<file path="src/rtl/counter_pkg.sv">
// Shared definitions for the scan up/down counter: default parameters and the
// width-generic successor function used by the counter datapath.
package counter_pkg;

    localparam int unsigned MAX_WIDTH    = 64;
    localparam int unsigned DEF_WIDTH    = 8;
    localparam bit          DEF_SATURATE = 1'b0;

    typedef struct packed {
        logic                 hit;
        logic [MAX_WIDTH-1:0] value;
    } next_t;

    // Successor of a WIDTH-bit count; hit flags an attempt to step past MAX or 0.
    function automatic next_t next_count(input logic [MAX_WIDTH-1:0] count,
                                         input int unsigned          width,
                                         input logic                 up,
                                         input logic                 sat);
        logic [MAX_WIDTH-1:0] max_v;
        logic [MAX_WIDTH-1:0] cur_v;
        next_t                res;
        if (width >= MAX_WIDTH) begin
            max_v = {MAX_WIDTH{1'b1}};
        end else begin
            max_v = (64'd1 << width) - 64'd1;
        end
        cur_v   = count & max_v;
        res.hit = up ? (cur_v == max_v) : (cur_v == {MAX_WIDTH{1'b0}});
        if (res.hit) begin
            res.value = sat ? cur_v : (up ? {MAX_WIDTH{1'b0}} : max_v);
        end else begin
            res.value = (up ? (cur_v + 64'd1) : (cur_v - 64'd1)) & max_v;
        end
        return res;
    endfunction

endpackage

</file>
<file path="src/rtl/scan_dff_r.sv">
// One-bit mux-D scan flop with asynchronous active-low reset to a fixed value.
module scan_dff_r #(
    parameter logic RST_VAL = 1'b0
) (
    input  logic ck,
    input  logic rn,
    input  logic d,
    input  logic si,
    input  logic se,
    output logic q
);

    // Scan mux in front of the storage element; se selects the chain input.
    always_ff @(posedge ck or negedge rn) begin
        if (!rn) begin
            q <= RST_VAL;
        end else begin
            q <= se ? si : d;
        end
    end

endmodule

</file>
<file path="src/rtl/scan_updown_counter.sv">
// Up/down counter with load, wrap/saturate, terminal count and sticky overflow.
// Every state bit is a scan flop on one chain: scan_in -> count[0..W-1] -> ovf.
module scan_updown_counter
    import counter_pkg::*;
#(
    parameter int unsigned      WIDTH    = DEF_WIDTH,
    parameter bit               SATURATE = DEF_SATURATE,
    parameter logic [WIDTH-1:0] RST_VAL  = {WIDTH{1'b0}}
) (
    input  logic             clk,
    input  logic             rst,
    input  logic             SE,
    input  logic             scan_in,
    input  logic             en,
    input  logic             up,
    input  logic             load,
    input  logic [WIDTH-1:0] load_val,
    input  logic             clr_ovf,
    output logic [WIDTH-1:0] count,
    output logic             tc,
    output logic             ovf,
    output logic             scan_out
);

    localparam logic [WIDTH:0] RST_CHAIN = {1'b0, RST_VAL};

    logic [WIDTH:0]   chain_q_r;
    logic [WIDTH:0]   chain_d_s;
    logic [WIDTH:0]   chain_si_s;
    logic [WIDTH-1:0] count_r;
    logic             ovf_r;
    logic [WIDTH-1:0] count_d_s;
    logic             ovf_d_s;
    next_t            nxt_s;
    logic             unused_nxt_s;

    assign count_r = chain_q_r[WIDTH-1:0];
    assign ovf_r   = chain_q_r[WIDTH];

    // Successor value from the shared package function.
    always_comb begin
        nxt_s = next_count(MAX_WIDTH'(count_r), WIDTH, up, SATURATE);
    end

    // Bits above WIDTH are always zero here; fold them so nothing dangles.
    assign unused_nxt_s = ^nxt_s.value;

    // Functional priority load > en > hold; a boundary hit beats clr_ovf.
    always_comb begin
        count_d_s = count_r;
        ovf_d_s   = ovf_r;
        if (load) begin
            count_d_s = load_val;
            ovf_d_s   = ovf_r & ~clr_ovf;
        end else if (en) begin
            count_d_s = nxt_s.value[WIDTH-1:0];
            ovf_d_s   = nxt_s.hit | (ovf_r & ~clr_ovf);
        end else begin
            ovf_d_s   = ovf_r & ~clr_ovf;
        end
    end

    assign chain_d_s  = {ovf_d_s, count_d_s};
    assign chain_si_s = {chain_q_r[WIDTH-1:0], scan_in};

    for (genvar i = 0; i <= int'(WIDTH); i++) begin : g_chain
        scan_dff_r #(
            .RST_VAL(RST_CHAIN[i])
        ) u_ff (
            .ck(clk),
            .rn(rst),
            .d (chain_d_s[i]),
            .si(chain_si_s[i]),
            .se(SE),
            .q (chain_q_r[i])
        );
    end

    // Terminal count looks at the boundary in the current direction.
    always_comb begin
        if (up) begin
            tc = (count_r == {WIDTH{1'b1}});
        end else begin
            tc = (count_r == {WIDTH{1'b0}});
        end
    end

    assign count    = count_r;
    assign ovf      = ovf_r;
    assign scan_out = ovf_r;

endmodule

</file>
<file path="config.mk">
export PLATFORM = ihp-sg13g2
export DESIGN_NAME = scan_updown_counter
export DESIGN_NICKNAME = d
export VERILOG_FILES = /design/src/rtl/counter_pkg.sv /design/src/rtl/scan_dff_r.sv /design/src/rtl/scan_updown_counter.sv
export SDC_FILE = /design/constraint.sdc
export NUM_CORES = 1
export LEC_CHECK = 0
export BUFFER_PORTS_ARGS = -buffer_cell sg13g2_buf_2
export CORE_AREA = 18 18 81 84
export CTS_BUF_LIST = sg13g2_buf_4 sg13g2_buf_8
export CTS_CLUSTER_DIAMETER = 50
export CTS_CLUSTER_SIZE = 8
export DETAILED_ROUTE_END_ITERATION = 8
export DIE_AREA = 0 0 99 102
export REMOVE_ABC_BUFFERS = 1
export SLEW_MARGIN = 40
export SYNTH_ARGS = -nofsm -noshare
export SYNTH_HDL_FRONTEND = slang
export SYNTH_SLANG_ARGS = --single-unit
</file>
<file path="constraint.sdc">
create_clock -name clk -period 1 [get_ports clk]
set_clock_uncertainty 0.1 [all_clocks]
set_input_delay 0.25 -clock clk [delete_from_list [all_inputs] [get_ports clk]]
set_output_delay 0.25 -clock clk [all_outputs]
set_load 0.01 [all_outputs]
</file>
==> impl_metrics.ini <==
[outcome]
outcome = complete, but fails checks
violations = setup timing

[worst_setup_path]
critPathMaxFanout = 4
slowest_delay_ps = 210
required_ps = 650
critical_path.startpoint = g_chain[2].u_ff.q$_DFFE_PN0P_
slowest_stage = dfrbpq_2
crit_type = reg2out
cp_cell_sequence = and4_1 > nand3_1 > o21ai_1 > buf_2
timing.rr.start = g_chain[0].u_ff.q$_DFFE_PN0P_
critPathCaptureType = primary output
worst_ep_arrival_time_ps = 860
cp-start-kind = flip-flop

[synthesis]
synth.largest_area_cell = dfrbpq_1
yosysSeqAreaShare_pct = 28.6
synth_top_area_share_pct = 28.6
yosys_warnings = 1
yosysMostFrequentCell = o21ai_1
synthFlopType = dfrbpq_1
syn_area_mm2 = 0.00154
syn_area_per_cell_um2 = 13.4
ys_seq_elements = 9
synth.distinct_cells = 29
synth.area.top_cells = dfrbpq_1, o21ai_1, buf_8
synth_cells = 115
ys_top_cells_by_count = o21ai_1, nand2b_1, buf_1, dfrbpq_1, nor2_1

[drt]
ant_nets = 0
firstDrtPassIters = 4
wirelength_mm = 3.79
drc = 0
routed_via_density = 5.64
via_count = 958
drt_first_iter_violations = 68
wire_per_inst_um = 22.3

[finish]
area_delta_synth_final_pct = 32.6
layout-drive-gt1-share_pct = 32.9
regMostFlops = g_chain.u_ff.q
final_nets = 187
diodes = 0
largest_register_ffs = 9
final_cell_area_mm2 = 0.00204
fillCellCount = 251
reg_top3 = g_chain.u_ff.q (9)

[global_routing]
metal4_usage_pct = 0.141
use_metal2_pct = 14.3
antenna_found_initial = 0
use_metal3_pct = 7.10
grt.total_usage_pct = 5.20
busiest_layer = Metal2
grt_pass1_vias = 949
grt_overflow = 0
grt_start_max_net_pins = 9
grt_pass1_wl_mm = 5.87

[timing]
final_max_slew_viol_count = 0
worst_slack_ps = -206
rsz0062_at_grt = yes
period_needed_ps = 1210
finalHoldViolations = 0
post-route-period-util_pct = 121
drv_fanout = 0
setup-violations-final = 8
tightest_slew_ps = 132
slew_headroom_pct = 94.7
fmax_mhz = 829

[clock_tree]
clk_latency_ps = 170
cts_max_path_buffers = 2
path_clk_slew_ps = 40
hold_buffers = 0
root_buffer = buf_4
cts_buffers = 3
cts_tree = done
clock_sinks = 9
h-tree-depth = 1

[run]
drv_cap = 0

[floorplanning]
design.die.area_mm2 = 0.0101
taps = 0
ios = 27
core-area_mm2 = 0.00401
die_y_um = 102
start_util_pct = 38.5
fp.dieW_um = 99
row_count = 17

[place]
gp_congestion = 0.457
placed_cell_area_mm2 = 0.00187
io_buffers = 26
pre_cts_ws_ps = -148
dpl.hpwl_mm = 2.81

[worst_hold_path]
hp-class = in2reg
hold_start = scan_in

[pwr]
p_leak_nw = 133
pwr_density_cell_mw_per_mm2 = 567
ir_drop_uv = 4250
[worst max-delay path, delay by kind of cell (launching register included)]
family	cells	cell delay [ps]
buffers and inverters	1	110
AOI/OAI and AO/OA	1	70
DFF	1	210
and+or+nand+nor	2	300
[per-stage QoR]
step	hold WS (ps)	total power (W)	util [%]	setup TNS (ps)	std cells
2_1_floorplan	231	0.000717	-	-189	97
3_3_place_gp	289	0.000885	46.5	-583	160
3_5_place_dp	293	0.000891	46.5	-722	160
4_1_cts	141	0.00114	50.4	-432	170
5_1_grt	142	0.00122	51.0	-1160	170
6_report	142	0.00116	51.0	-601	170
[routing by layer]
layer / wire, µm / up-vias
Metal4: 102 / 0
Metal3: 1480 / 16
Metal1: - / 512
Metal2: 2210 / 430
Metal5: 0 / -
[worst paths after layout]
check | end | slack (ps) | cells past startpoint
min in group asynchronous | g_chain[3].u_ff.q$_DFFE_PN0P_ | 230 | 1
min reg2reg | g_chain[8].u_ff.q$_DFF_PN0_ | 310 | 4
max reg2reg | g_chain[6].u_ff.q$_DFFE_PN0P_ | -110 | 6
max in group asynchronous | g_chain[0].u_ff.q$_DFFE_PN0P_ | 400 | 2
min | g_chain[0].u_ff.q$_DFFE_PN0P_ | 140 | 3
max | tc | -210 | 4
[kinds of logic after synthesis]
kind of cell,count (synthesis),synth area share [%]
XOR/XNOR,6,5.65
AND/OR/NAND/NOR,50,32.2
buffers and inverters,20,14.4
flip-flops,9,28.6
AO/OA/AOI/OAI,30,19.2
[layout by cell type, fill, tap and decap left out]
cell type / n
nand2b_1: 10
buf_1: 28
nor2_1: 6
a221oi_1: 2
o21ai_1: 18
and4_1: 1
inv_1: 3
buf_2: 36
or3_1: 1
nor2b_1: 4
nand3_1: 4
nor3_1: 4
a21o_1: 1
or4_1: 1
or2_1: 1
buf_8: 5
and4_2: 2
xor2_1: 5
and3_1: 2
xnor2_1: 1
buf_4: 3
a22oi_1: 5
nand2_1: 6
dfrbpq_2: 7
nand3b_1: 1
nor2_2: 1
a21oi_1: 4
dfrbpq_1: 2
nor4_2: 2
and2_1: 3
nand4_1: 1
[area by class of cell]
class / instances / area, µm² / area share [%]
clock inverters: 1 / 5.44 / 0.266
multi-input cells: 86 / 884 / 43.2
flip-flops and latches: 9 / 454 / 22.2
clock buffers: 3 / 43.5 / 2.13
inverters: 2 / 10.9 / 0.532
repair buffers: 69 / 648 / 31.7
[power by group]
group | internal, W | switching (W) | total [W]
clock | 0.000113 | 0.0000920 | 0.000205
sequential | 0.000546 | 0.0000337 | 0.000580
combinational | 0.000198 | 0.000177 | 0.000374
[timing repair]
action                                  in CTS  in global routing
pin swaps                                    3                  9
setup buffers                                6                  4
resized for setup                           14                  6
gates cloned                                 0                  0
endpoints found under the setup margin       7                 13
Power figures use the tool's default switching activity.
